## config.mk

```make
export PLATFORM = asap7
export DESIGN_NAME = elevator_request_scheduler
export DESIGN_NICKNAME = d
export VERILOG_FILES = /design/src/rtl/elevator_pkg.sv /design/src/rtl/elevator_request_reg.sv /design/src/rtl/elevator_request_scheduler.sv
export SDC_FILE = /design/constraint.sdc
export NUM_CORES = 1
export LEC_CHECK = 0
export ABC_CLOCK_PERIOD_IN_PS = 570
export BUFFER_PORTS_ARGS = -buffer_cell BUFx3_ASAP7_75t_R
export CAP_MARGIN = 20
export CORE_MARGIN = 1.2
export CORE_UTILIZATION = 35
export CORNER = TC
export CTS_BUF_LIST = BUFx4_ASAP7_75t_R
export DETAILED_ROUTE_END_ITERATION = 7
export PLACE_DENSITY = 0.55
export SETUP_SLACK_MARGIN = 10.0
export SYNTH_ARGS = -nofsm -noshare
export SYNTH_HDL_FRONTEND = slang
export SYNTH_SLANG_ARGS = --single-unit
```

## constraint.sdc

```tcl
# times in ps, capacitances in fF
create_clock -name clk -period 570 [get_ports clk]
set_clock_uncertainty 20 [all_clocks]
set_input_delay 28.5 -clock clk [delete_from_list [all_inputs] [get_ports clk]]
set_output_delay 28.5 -clock clk [all_outputs]
set_load 3 [all_outputs]
```

## src/rtl/elevator_pkg.sv

```systemverilog
// ---------------------------------------------------------------------------
// elevator_pkg
// Shared types and constants for the elevator request scheduler slice.
//   state_t      : scheduler FSM states (IDLE, MOVE_UP, MOVE_DOWN, DOOR)
//   dir_t        : SCAN travel direction (UP, DOWN)
//   NUM_FLOORS   : number of served floors (4)
//   FLOOR_W      : width of a floor index (2)
//   floor_onehot : one-hot mask for a floor index
// ---------------------------------------------------------------------------
package elevator_pkg;

   localparam int NUM_FLOORS = 4;
   localparam int FLOOR_W    = 2;

   typedef enum logic [1:0] {
      IDLE      = 2'd0,
      MOVE_UP   = 2'd1,
      MOVE_DOWN = 2'd2,
      DOOR      = 2'd3
   } state_t;

   typedef enum logic {
      UP   = 1'b0,
      DOWN = 1'b1
   } dir_t;

   function automatic logic [NUM_FLOORS-1:0] floor_onehot(input logic [FLOOR_W-1:0] f);
      logic [NUM_FLOORS-1:0] m;
      m    = '0;
      m[f] = 1'b1;
      return m;
   endfunction

endpackage

```

## src/rtl/elevator_request_reg.sv

```systemverilog
// ---------------------------------------------------------------------------
// elevator_request_reg
// Holds the set of outstanding floor requests and reports whether any of
// them lie above or below the car.
//   clk, rst_n     : clock, asynchronous active-low reset
//   floor_request  : per-floor request bits, OR-ed into the set every cycle
//   clear          : one-hot floor being serviced; wins over a same-cycle set
//   current_floor  : car position used for the above/below reductions
//   pending        : registered outstanding request set
//   any_above      : some pending floor is strictly above current_floor
//   any_below      : some pending floor is strictly below current_floor
// ---------------------------------------------------------------------------
module elevator_request_reg
   import elevator_pkg::*;
(
   input  logic                  clk,
   input  logic                  rst_n,
   input  logic [NUM_FLOORS-1:0] floor_request,
   input  logic [NUM_FLOORS-1:0] clear,
   input  logic [FLOOR_W-1:0]    current_floor,
   output logic [NUM_FLOORS-1:0] pending,
   output logic                  any_above,
   output logic                  any_below
);

   always_ff @(posedge clk or negedge rst_n) begin
      if (!rst_n) begin
         pending <= '0;
      end else begin
         pending <= (pending | floor_request) & ~clear;
      end
   end

   // Floors outside 0..NUM_FLOORS-1 do not exist, so the reductions can
   // never see a wrapped-around request.
   always_comb begin
      any_above = 1'b0;
      any_below = 1'b0;
      for (int i = 0; i < NUM_FLOORS; i++) begin
         if (pending[i] && (i > int'(current_floor))) any_above = 1'b1;
         if (pending[i] && (i < int'(current_floor))) any_below = 1'b1;
      end
   end

endmodule

```

## src/rtl/elevator_request_scheduler.sv

```systemverilog
// ---------------------------------------------------------------------------
// elevator_request_scheduler
// SCAN scheduler for a 4-floor car: latches requests, keeps travelling while
// requests lie ahead, reverses otherwise, times floor-to-floor travel and
// door dwell, and holds the door while the car is overloaded.
//   TRAVEL_CYCLES : clock cycles per one-floor move (>= 2)
//   DOOR_CYCLES   : clock cycles the door stays open (>= 2)
//   WEIGHT_LIMIT  : load above which the car is overloaded
//   clk, rst_n    : clock, asynchronous active-low reset
//   floor_request : per-floor request bits (level or pulse)
//   weight        : car load, unsigned
//   current_floor : floor the car is at or last passed
//   moving_up     : registered decode of MOVE_UP
//   moving_down   : registered decode of MOVE_DOWN
//   door_open     : registered decode of DOOR
//   overload      : registered weight > WEIGHT_LIMIT
//   pending       : outstanding requests
// ---------------------------------------------------------------------------
module elevator_request_scheduler
   import elevator_pkg::*;
#(
   parameter int TRAVEL_CYCLES = 4,
   parameter int DOOR_CYCLES   = 6,
   parameter int WEIGHT_LIMIT  = 150
) (
   input  logic                  clk,
   input  logic                  rst_n,
   input  logic [NUM_FLOORS-1:0] floor_request,
   input  logic [7:0]            weight,
   output logic [FLOOR_W-1:0]    current_floor,
   output logic                  moving_up,
   output logic                  moving_down,
   output logic                  door_open,
   output logic                  overload,
   output logic [NUM_FLOORS-1:0] pending
);

   localparam int TRAVEL_W = (TRAVEL_CYCLES > 1) ? $clog2(TRAVEL_CYCLES) : 1;
   localparam int DOOR_W   = (DOOR_CYCLES > 1) ? $clog2(DOOR_CYCLES) : 1;

   localparam logic [TRAVEL_W-1:0] TRAVEL_LAST = TRAVEL_W'(TRAVEL_CYCLES - 1);
   localparam logic [DOOR_W-1:0]   DOOR_LAST   = DOOR_W'(DOOR_CYCLES - 1);
   localparam logic [7:0]          WEIGHT_MAX  = 8'(WEIGHT_LIMIT);

   state_t                state;
   dir_t                  dir;
   logic [TRAVEL_W-1:0]   travel_cnt;
   logic [DOOR_W-1:0]     dwell_cnt;

   logic                  any_above;
   logic                  any_below;
   logic                  ahead;
   logic                  behind;
   logic                  moving;
   logic                  travel_done;
   logic [FLOOR_W-1:0]    next_floor;
   logic                  idle_stop;
   logic                  arrive_stop;
   logic [NUM_FLOORS-1:0] clear;

   assign ahead       = (dir == UP) ? any_above : any_below;
   assign behind      = (dir == UP) ? any_below : any_above;
   assign moving      = (state == MOVE_UP) || (state == MOVE_DOWN);
   assign travel_done = (travel_cnt == TRAVEL_LAST);
   // Only meaningful while moving; the MOVE states never start at an edge floor
   // heading outward, so the +/-1 cannot wrap when it is used.
   assign next_floor  = (state == MOVE_UP) ? current_floor + FLOOR_W'(1)
                                           : current_floor - FLOOR_W'(1);
   assign idle_stop   = (state == IDLE) && pending[current_floor];
   assign arrive_stop = moving && travel_done && pending[next_floor];

   // While the door is open the current floor's bit is continuously cleared,
   // so a request for this floor restarts the dwell instead of being latched.
   always_comb begin
      clear = '0;
      if ((state == DOOR) || idle_stop) clear = floor_onehot(current_floor);
      else if (arrive_stop)             clear = floor_onehot(next_floor);
   end

   elevator_request_reg u_request_reg (
      .clk           (clk),
      .rst_n         (rst_n),
      .floor_request (floor_request),
      .clear         (clear),
      .current_floor (current_floor),
      .pending       (pending),
      .any_above     (any_above),
      .any_below     (any_below)
   );

   // The status outputs are written alongside the state they decode so they
   // always equal the registered state without a combinational decode.
   always_ff @(posedge clk or negedge rst_n) begin
      if (!rst_n) begin
         state         <= IDLE;
         dir           <= UP;
         current_floor <= '0;
         travel_cnt    <= '0;
         dwell_cnt     <= '0;
         moving_up     <= 1'b0;
         moving_down   <= 1'b0;
         door_open     <= 1'b0;
         overload      <= 1'b0;
      end else begin
         overload    <= (weight > WEIGHT_MAX);
         moving_up   <= 1'b0;
         moving_down <= 1'b0;
         door_open   <= 1'b0;

         case (state)
            IDLE: begin
               travel_cnt <= '0;
               dwell_cnt  <= '0;
               if (idle_stop) begin
                  state     <= DOOR;
                  door_open <= 1'b1;
               end else if (ahead) begin
                  if (dir == UP) begin
                     state     <= MOVE_UP;
                     moving_up <= 1'b1;
                  end else begin
                     state       <= MOVE_DOWN;
                     moving_down <= 1'b1;
                  end
               end else if (behind) begin
                  if (dir == UP) begin
                     dir         <= DOWN;
                     state       <= MOVE_DOWN;
                     moving_down <= 1'b1;
                  end else begin
                     dir       <= UP;
                     state     <= MOVE_UP;
                     moving_up <= 1'b1;
                  end
               end
            end

            MOVE_UP, MOVE_DOWN: begin
               if (travel_done) begin
                  travel_cnt    <= '0;
                  current_floor <= next_floor;
                  if (pending[next_floor]) begin
                     state     <= DOOR;
                     dwell_cnt <= '0;
                     door_open <= 1'b1;
                  end else if (ahead) begin
                     // next_floor is not pending, so "ahead of the old floor"
                     // equals "further beyond the new floor".
                     moving_up   <= (state == MOVE_UP);
                     moving_down <= (state == MOVE_DOWN);
                  end else begin
                     state <= IDLE;
                  end
               end else begin
                  travel_cnt  <= travel_cnt + TRAVEL_W'(1);
                  moving_up   <= (state == MOVE_UP);
                  moving_down <= (state == MOVE_DOWN);
               end
            end

            DOOR: begin
               if (overload || floor_request[current_floor]) begin
                  dwell_cnt <= '0;
                  door_open <= 1'b1;
               end else if (dwell_cnt == DOOR_LAST) begin
                  dwell_cnt <= '0;
                  state     <= IDLE;
               end else begin
                  dwell_cnt <= dwell_cnt + DOOR_W'(1);
                  door_open <= 1'b1;
               end
            end

            default: begin
               state <= IDLE;
            end
         endcase
      end
   end

endmodule
```

==> results of run 1 <==
[cells by family after synthesis]
| group | count (synthesis) | share of synthesized area |
|---|---|---|
| buf+inv | 25 | 0.0716 |
| flops | 18 | 0.332 |
| compound gates | 49 | 0.320 |
| simple gates | 55 | 0.251 |
| xor+xnor | 3 | 0.0241 |
| other cells | 1 | 0.00213 |
[critical path: cells and delay by family, from the launching register on]
| kind | cells | cell delay (ps) |
|---|---|---|
| AO/OA/AOI/OAI | 4 | 176 |
| buffers and inverters | 1 | 21 |
| AND/OR/NAND/NOR | 1 | 24 |
| flip-flops | 1 | 129 |
[layer usage]
layer / wire length (µm) / vias up / global-route usage
M1: - / 621 / -
M2: 165 / 915 / 0.121
M3: 227 / 81 / 0.116
M4: 34 / 21 / 0.0181
M5: 17 / 0 / 0.0201
M6: 0 / 0 / 0
M7: 0 / - / 0
[flip-flops by register name, summed over array words and instances (netlist names)]
| signal | flops |
|---|---|
| current_floor | 2 |
| moving_down | 1 |
| overload | 1 |
| dwell_cnt | 3 |
| moving_up | 1 |
| dir | 1 |
| u_request_reg.pending | 4 |
| door_open | 1 |
| travel_cnt | 2 |
| state | 2 |
[path summary, 6_finish.rpt]
check | from | endpoint | slack, ps
setup reg to reg | current_floor[0] | state[1] | 195
hold reg to reg | dwell_cnt[0] | dwell_cnt[0] | 46
hold / removal | floor_request[1] | u_request_reg.pending[1] | 3
max in group asynchronous | rst_n | dir | 499
setup / recovery | current_floor[0] | state[1] | 195
min in group asynchronous | rst_n | travel_cnt[1] | 9
[final cells by class]
class | instances | area (µm²)
timing repair buffer | 35 | 2.89
tap | 54 | 1.57
tie | 18 | 0.787
multi-input combinational | 107 | 12.2
clock buffer | 3 | 0.306
inverter | 19 | 0.875
fill | 287 | 30.0
clock inverter | 1 | 0.0583
sequential | 18 | 6.82
[repair_timing]
action	CTS	global route
hold buffers	12	0
endpoints found under the hold margin	23	0
resized for setup	0	0
setup buffers	0	0
[placed cells by master (no fill, tap or decap), drive strengths merged, types with 3 or more instances in the layout]
cell       count
TIEHI         18
AO32           5
AND3           6
AND2          11
OA21           7
OR3            7
AO31           4
OA211          6
NOR2           6
OAI21          3
OR2            5
INV           20
BUF           38
DFFASRHQN     18
AOI21          5
NAND2         13
AO211          3
AO21           8
[where the power goes]
group / internal [mW] / switching, mW
logic: 0.0955 / 0.0995
registers: 0.0550 / 0.0281
clock network: 0.0100 / 0.0128
[per-stage QoR]
stage / cell area, µm² / hold slack (ps) / cells / util
finish: 25.5 / 3.05 / 255 / 0.460
CTS: 25.5 / 2.28 / 255 / 0.460
detailed placement: 24.3 / 14.6 / 239 / 0.438
floorplan: 21.3 / -12.7 / 168 / -
global placement: 24.3 / 14.4 / 239 / 0.438
global route: 25.5 / 0.741 / 255 / 0.460
==> flow_summary.json, run 1 <==
{
  "status": "complete, no violations",
  "synthToLayoutAreaGrowth_pct": 24.2,
  "powerDensity_nw_per_um2": 11800,
  "setup_viol": 0,
  "slowest_stage": "DFFASRHQNx1",
  "grtUsageTotal": 0.0569,
  "synth_largest_area_cell": "DFFASRHQNx1",
  "hpwlAfterDp_um": 347,
  "rsz0062_at_grt": "no",
  "worstPathCellList": "OA211x2, NOR2x1, INVx1, AO32x1, AO221x1, AO222x2",
  "cp-start-kind": "register",
  "ys_ff_latch": 18,
  "gp_congestion": 0.519,
  "avgRoutedWirePerCell_um": 1.75,
  "cts.sinks": 18,
  "cp_max_fo": 22,
  "htreeDepth": 1,
  "cts_max_path_buffers": 2,
  "cts_tree": "built",
  "first_iter_violations": 39,
  "clock_latency_ps": 52,
  "synthMostInstantiatedCell": "DFFASRHQNx1",
  "via_per_inst": 6.42,
  "grt_max_degree": 23,
  "cts_root_buffer": "BUFx4",
  "cp-end-kind": "register",
  "netlist_top_cells_area": "DFFASRHQNx1 (33%), NAND2x1 (5.5%), AND2x2 (4.7%), AO31x2 (4.5%), INVx1 (3.6%)",
  "clkTransAtPathRegs_ps": 22,
  "synth_common_cells": "DFFASRHQNx1 (18), INVx1 (17), NAND2x1 (13), AND2x2 (11), AO21x1 (8)",
  "hp-class": "input pin to register",
  "slew_headroom": 0.443,
  "io_buffer_count": 23,
  "grt_pass1_vias": 1565,
  "synth_top_area_frac": 0.332,
  "fin_setup_tns_ps": 0,
  "rows": 27,
  "diodes": 0,
  "ys_types": 35,
  "p_total_uw": 301,
  "required_ps": 600,
  "critPathMaxStageDelay_ps": 129,
  "setup_ws_ps": 195,
  "core_um2": 55.5,
  "synthCells": 151,
  "die_area_um2": 101,
  "hold_viol": 0,
  "dr_total_vias": 1638,
  "drv_cap": 0,
  "hold-path-cell-count": 3,
  "final_layout_size_suffix_gt1_frac": 0.413,
  "first_pass_iters": 4,
  "fmax_mhz": 2660,
  "place_ws_ps": 198,
  "tightest_slew_ps": 178,
  "slew_violations": 0,
  "io-pin-count": 24,
  "ys.flop_type": "DFFASRHQNx1",
  "crit_type": "register to register",
  "ant_nets": 0,
  "yosysWarnings": 1,
  "die_w_um": 10.1,
  "overflow": 0,
  "start_util": 0.371,
  "min_period_ps": 375,
  "p_leak_nw": 17.5,
  "ys_seq_area_frac": 0.332,
  "synth_area_um2": 20.6,
  "grt_pass1_wl_um": 731,
  "remaining_drc_errors": 0,
  "arrival_ps": 405,
  "irDropWorstVdd_mv": 2.48,
  "routed_wl_um": 445,
  "finalCritPeriodShare": 0.659,
  "ys_async_sr_fraction": 1.00,
  "reg2regPathDepth": 6,
  "die_y_um": 10.1,
  "cts_buffers": 3,
  "nets": 216,
  "avgSynthCellArea_um2": 0.136
}
(Power assumes the default switching activity.)
==> run 2: changes to the inputs <==
--- a/config.mk
+++ b/config.mk
@@ -5,7 +5,7 @@
 export SDC_FILE = /design/constraint.sdc
 export NUM_CORES = 1
 export LEC_CHECK = 0
-export ABC_CLOCK_PERIOD_IN_PS = 570
+export ABC_CLOCK_PERIOD_IN_PS = 353
 export BUFFER_PORTS_ARGS = -buffer_cell BUFx3_ASAP7_75t_R
 export CAP_MARGIN = 20
 export CORE_MARGIN = 1.2
==> constraint.sdc (replaced) <==
# times in ps, capacitances in fF
create_clock -name clk -period 353 [get_ports clk]
set_clock_uncertainty 20 [all_clocks]
set_input_delay 17.65 -clock clk [delete_from_list [all_inputs] [get_ports clk]]
set_output_delay 17.65 -clock clk [all_outputs]
set_load 3 [all_outputs]
==> run 2 against run 1 <==
Effect of this change:
- global-route usage increased by 0.094 points
- critical endpoint unchanged
- largest power group unchanged
- largest cell class unchanged
- highest routed layer unchanged
- critical path depth stayed put
- sequential power grew 37%
==> flow_summary.json, run 2 (synthesized netlist as in run 1, its figures left out) <==
{
  "arrival_ps": 348,
  "ant_nets": 0,
  "cp-start-kind": "register",
  "powerDensity_nw_per_um2": 19000,
  "place_ws_ps": 23.8,
  "post-route-util": 0.470,
  "die_y_um": 10.1,
  "largest-register": "u_request_reg.pending",
  "cts_max_path_buffers": 2,
  "rows": 27,
  "diodes": 0,
  "cts_resized": 0,
  "setup_viol": 0,
  "hold_viol": 0,
  "wl_m2_um": 172,
  "fin_setup_tns_ps": 0,
  "swShare": 0.462,
  "clkTransAtPathRegs_ps": 23,
  "worstPathCellList": "XNOR2x1, OR3x1, NAND3x1, AO31x2, AO221x1, AO222x2",
  "fmax_mhz": 3010,
  "avgRoutedWirePerCell_um": 1.74,
  "wl_m4_um": 26,
  "gp_congestion": 0.537,
  "hp-class": "input pin to register",
  "hold-path-cell-count": 4,
  "required_ps": 369,
  "grt_pass1_wl_um": 738,
  "routed_wl_um": 454,
  "cts_buffers": 3,
  "drv_cap": 0,
  "clock_latency_ps": 52,
  "critPathMaxStageDelay_ps": 99,
  "pwr-share-comb": 0.696,
  "first_iter_violations": 46,
  "p_leak_nw": 18.1,
  "nets": 222,
  "reg2regPathDepth": 6,
  "dr_total_vias": 1641,
  "intPower_uw": 266,
  "cp_max_fo": 9,
  "cts.sinks": 18,
  "rsz0062_at_grt": "no",
  "fillers": 314,
  "dr_wl_m3_um": 234,
  "grt_pass1_vias": 1581,
  "core_um2": 55.5,
  "cts_root_buffer": "BUFx4",
  "min_period_ps": 332,
  "hpwlAfterDp_um": 354,
  "cp-end-kind": "register",
  "start_util": 0.371,
  "tightest_slew_ps": 96.0,
  "final_common_cell": "BUFx3",
  "reg.largest.list": "u_request_reg.pending (4), dwell_cnt (3)",
  "slowest_stage": "DFFASRHQNx1",
  "slew_violations": 0,
  "grt_max_degree": 23,
  "status": "complete, no violations",
  "io_buffer_count": 23,
  "p_clk_frac": 0.074,
  "power_frac_seq": 0.230,
  "p_sw_uw": 229,
  "dp.cells": 242,
  "final_layout_size_suffix_gt1_frac": 0.430,
  "via_per_inst": 6.29,
  "irDropWorstVdd_mv": 4.11,
  "crit_type": "register to register",
  "finalNonFillerCells": 261,
  "die_w_um": 10.1,
  "remaining_drc_errors": 0,
  "io-pin-count": 24,
  "largest_reg_flops": 4,
  "cts_tree": "built",
  "slew_headroom": 0.700,
  "htreeDepth": 1,
  "layout_common_cells": "BUFx3 (25), DFFASRHQNx1 (18), TIEHIx1 (18)",
  "grtUsageTotal": 0.0579,
  "synthToLayoutAreaGrowth_pct": 26.8,
  "overflow": 0,
  "setup_ws_ps": 21.2,
  "die_area_um2": 101,
  "finalCritPeriodShare": 0.940,
  "first_pass_iters": 2
}
==> run 2: path summary, 6_finish.rpt <==
path / from / end / slack, ps
worst max-delay path: current_floor[1] / state[1] / 21
worst min-delay path: floor_request[0] / u_request_reg.pending[0] / 3
worst max register to register: current_floor[1] / state[1] / 21
worst min register to register: dwell_cnt[0] / dwell_cnt[0] / 47
max in group asynchronous: rst_n / moving_up / 276
min in group asynchronous: rst_n / dwell_cnt[1] / 15
==> run 2: layout make-up <==
class                      instances  area [µm²]  share of cell area
timing repair buffer              41        3.43               0.131
inverter                          19       0.875              0.0335
clock buffer                       3       0.306              0.0117
clock inverter                     1      0.0583             0.00224
tie                               18       0.787              0.0302
sequential                        18        6.82               0.262
multi-input combinational        107        12.2               0.469
tap                               54        1.57              0.0604
==> run 2: through the flow <==
stage               power [mW]  hold slack, ps  area, µm²
CTS                      0.496            1.37       26.1
finish                   0.495            2.87       26.1
floorplan                0.406           -23.5       21.3
detailed placement       0.455            3.96       24.6
global placement         0.453            3.80       24.6
global route             0.518           0.780       26.1
==> run 2: worst max-delay path, delay by kind of cell (launching register included) <==
family	cells	cell delay [ps]
DFF	1	99
xor gates and xnor gates	1	38
AOI/OAI and AO/OA	3	89
and+or+nand+nor	2	67
==> run 2: power groups by stage <==
stage | clock [mW] | combinational, mW | sequential (mW)
after floorplan | 0 | 0.298 | 0.108
after global placement | 0 | 0.338 | 0.115
after detailed placement | 0 | 0.340 | 0.115
after CTS | 0.0377 | 0.344 | 0.114
after global routing | 0.0401 | 0.362 | 0.116
final | 0.0367 | 0.344 | 0.114
==> run 2: metal layers <==
metal / track usage / part of all wire
M7: 0 / 0
M6: 0 / 0
M5: 0.0213 / 0.044
M4: 0.0145 / 0.057
M3: 0.123 / 0.52
M2: 0.121 / 0.38
==> run 2: what timing repair did <==
| action | 4_1_cts | 5_1_grt |
|---|---|---|
| setup buffers | 0 | 0 |
| endpoints found under the hold margin | 23 | 0 |
| hold buffers | 15 | 0 |
==> run 3: changes to the inputs <==
--- a/config.mk
+++ b/config.mk
@@ -8,12 +8,13 @@
 export ABC_CLOCK_PERIOD_IN_PS = 353
 export BUFFER_PORTS_ARGS = -buffer_cell BUFx3_ASAP7_75t_R
 export CAP_MARGIN = 20
+export CORE_ASPECT_RATIO = 0.8
 export CORE_MARGIN = 1.2
-export CORE_UTILIZATION = 35
+export CORE_UTILIZATION = 40
 export CORNER = TC
 export CTS_BUF_LIST = BUFx4_ASAP7_75t_R
 export DETAILED_ROUTE_END_ITERATION = 7
-export PLACE_DENSITY = 0.55
+export PLACE_DENSITY = 0.61
 export SETUP_SLACK_MARGIN = 10.0
 export SYNTH_ARGS = -nofsm -noshare
 export SYNTH_HDL_FRONTEND = slang
==> run 3 against run 2 <==
Effect of this change:
- sequential share of layout area is 0.24 points higher
- fmax up 0.14%
- critical path type unchanged
- register-to-register slack hardly changed
==> flow_summary.json, run 3 (synthesized netlist as in run 1, its figures left out) <==
{
  "crit_type": "register to register",
  "cp_max_fo": 9,
  "status": "complete, no violations",
  "io-pin-count": 24,
  "cts.sinks": 18,
  "power_frac_seq": 0.229,
  "remaining_drc_errors": 0,
  "swShare": 0.461,
  "hold-path-cell-count": 4,
  "largest_reg_flops": 4,
  "cts_tree": "built",
  "p_clk_frac": 0.074,
  "layout_common_cells": "BUFx3 (25), DFFASRHQNx1 (18), TIEHIx1 (18)",
  "diodes": 0,
  "required_ps": 368,
  "hp-class": "input pin to register",
  "finalCritPeriodShare": 0.939,
  "start_util": 0.417,
  "final_layout_size_suffix_gt1_frac": 0.430,
  "grtUsageTotal": 0.0607,
  "htreeDepth": 1,
  "dr_total_vias": 1638,
  "ant_nets": 0,
  "wl_m2_um": 184,
  "fin_setup_tns_ps": 0,
  "setup_viol": 0,
  "hold_viol": 0,
  "slew_violations": 0,
  "io_buffer_count": 23,
  "rows": 23,
  "gp_congestion": 0.564,
  "powerDensity_nw_per_um2": 19100,
  "die_w_um": 10.4,
  "final_area_um2": 25.9,
  "routed_wl_um": 437,
  "slew_headroom": 0.704,
  "drv_cap": 0,
  "p_sw_uw": 227,
  "fmax_mhz": 3020,
  "irDropWorstVdd_mv": 5.88,
  "arrival_ps": 346,
  "post-route-util": 0.524,
  "die_area_um2": 91.8,
  "grt_pass1_vias": 1529,
  "nets": 222,
  "core_um2": 49.3,
  "min_period_ps": 331,
  "clock_latency_ps": 52,
  "intPower_uw": 266,
  "tightest_slew_ps": 94.7,
  "fillers": 283,
  "post_dp_cell_area_um2": 24.4,
  "grt_max_degree": 23,
  "via_per_inst": 6.47,
  "grt_pass1_wl_um": 724,
  "cts_root_buffer": "BUFx4",
  "avgRoutedWirePerCell_um": 1.73,
  "cp-end-kind": "register",
  "synthToLayoutAreaGrowth_pct": 25.7,
  "hpwlAfterDp_um": 340,
  "reg.largest.list": "u_request_reg.pending (4), dwell_cnt (3)",
  "final_common_cell": "BUFx3",
  "reg2regPathDepth": 6,
  "overflow": 0,
  "p_leak_nw": 18.1,
  "largest-register": "u_request_reg.pending",
  "wl_m4_um": 28,
  "rsz0062_at_grt": "no",
  "clkTransAtPathRegs_ps": 23,
  "first_iter_violations": 19,
  "pwr-share-comb": 0.697,
  "dr_wl_m3_um": 216,
  "cts_buffers": 3,
  "die_y_um": 8.81,
  "cts_max_path_buffers": 2,
  "cp-start-kind": "register",
  "first_pass_iters": 4
}
[run 3: cell counts in the layout (fill, tap and decap cells not counted)]
No cell type changed its count.
[run 3: power by group through the flow]
stage | sequential (mW) | clock (mW) | combinational [mW]
floorplan | 0.108 | 0 | 0.298
global placement | 0.114 | 0 | 0.338
detailed placement | 0.115 | 0 | 0.339
CTS | 0.113 | 0.0376 | 0.343
global route | 0.115 | 0.0397 | 0.360
finish | 0.113 | 0.0364 | 0.343
[run 3: metal layers]
metal	global-route usage	vias to the layer above	part of all wire
M7	0	-	0
M6	0	0	0
M5	0.0134	0	0.016
M4	0.0200	8	0.064
M3	0.121	72	0.49
M2	0.140	926	0.42
M1	-	632	-
[run 3: worst max-delay path: stages (launching register included)]
cell and delay [ps]:
DFFASRHQNx1 99, INVx3 25, OA211x2 50, OR2x2 29
AO21x1 33, NAND2x1 21, OA222x2 36
[run 3: cell type report]
class / instances / area (µm²) / share of cell area
clock buffer: 3 / 0.306 / 0.0118
clock inverter: 1 / 0.0583 / 0.00226
inverter: 19 / 0.875 / 0.0338
multi-input combinational: 107 / 12.2 / 0.473
sequential: 18 / 6.82 / 0.264
tap: 46 / 1.34 / 0.0519
tie: 18 / 0.787 / 0.0305
timing repair buffer: 41 / 3.43 / 0.133
[run 3: timing repair]
action,4_1_cts,5_1_grt
endpoints found under the hold margin,23,0
setup endpoints to repair,0,0
setup buffers,0,0
gates resized for setup,0,0
hold buffers,15,0
[run 3: path summary, 6_finish.rpt]
path,slack [ps],start,to
max,22,current_floor[1],u_request_reg.pending[2]
min,2,floor_request[0],u_request_reg.pending[0]
max reg2reg,22,current_floor[1],u_request_reg.pending[2]
min reg2reg,46,dwell_cnt[0],dwell_cnt[0]
max in group asynchronous,277,rst_n,u_request_reg.pending[2]
min in group asynchronous,13,rst_n,state[0]
[run 3: metrics by stage]
| stage | setup WS (ps) | hold WS, ps | power (mW) | cells |
|---|---|---|---|---|
| final | 21.6 | 2.34 | 0.493 | 253 |
| after global routing | 13.0 | 0.839 | 0.515 | 253 |
| after CTS | 23.6 | 1.73 | 0.494 | 253 |
| after detailed placement | 25.6 | 3.84 | 0.455 | 234 |
| after global placement | 26.2 | 3.39 | 0.452 | 234 |
| after floorplan | 42.0 | -23.5 | 0.406 | 168 |
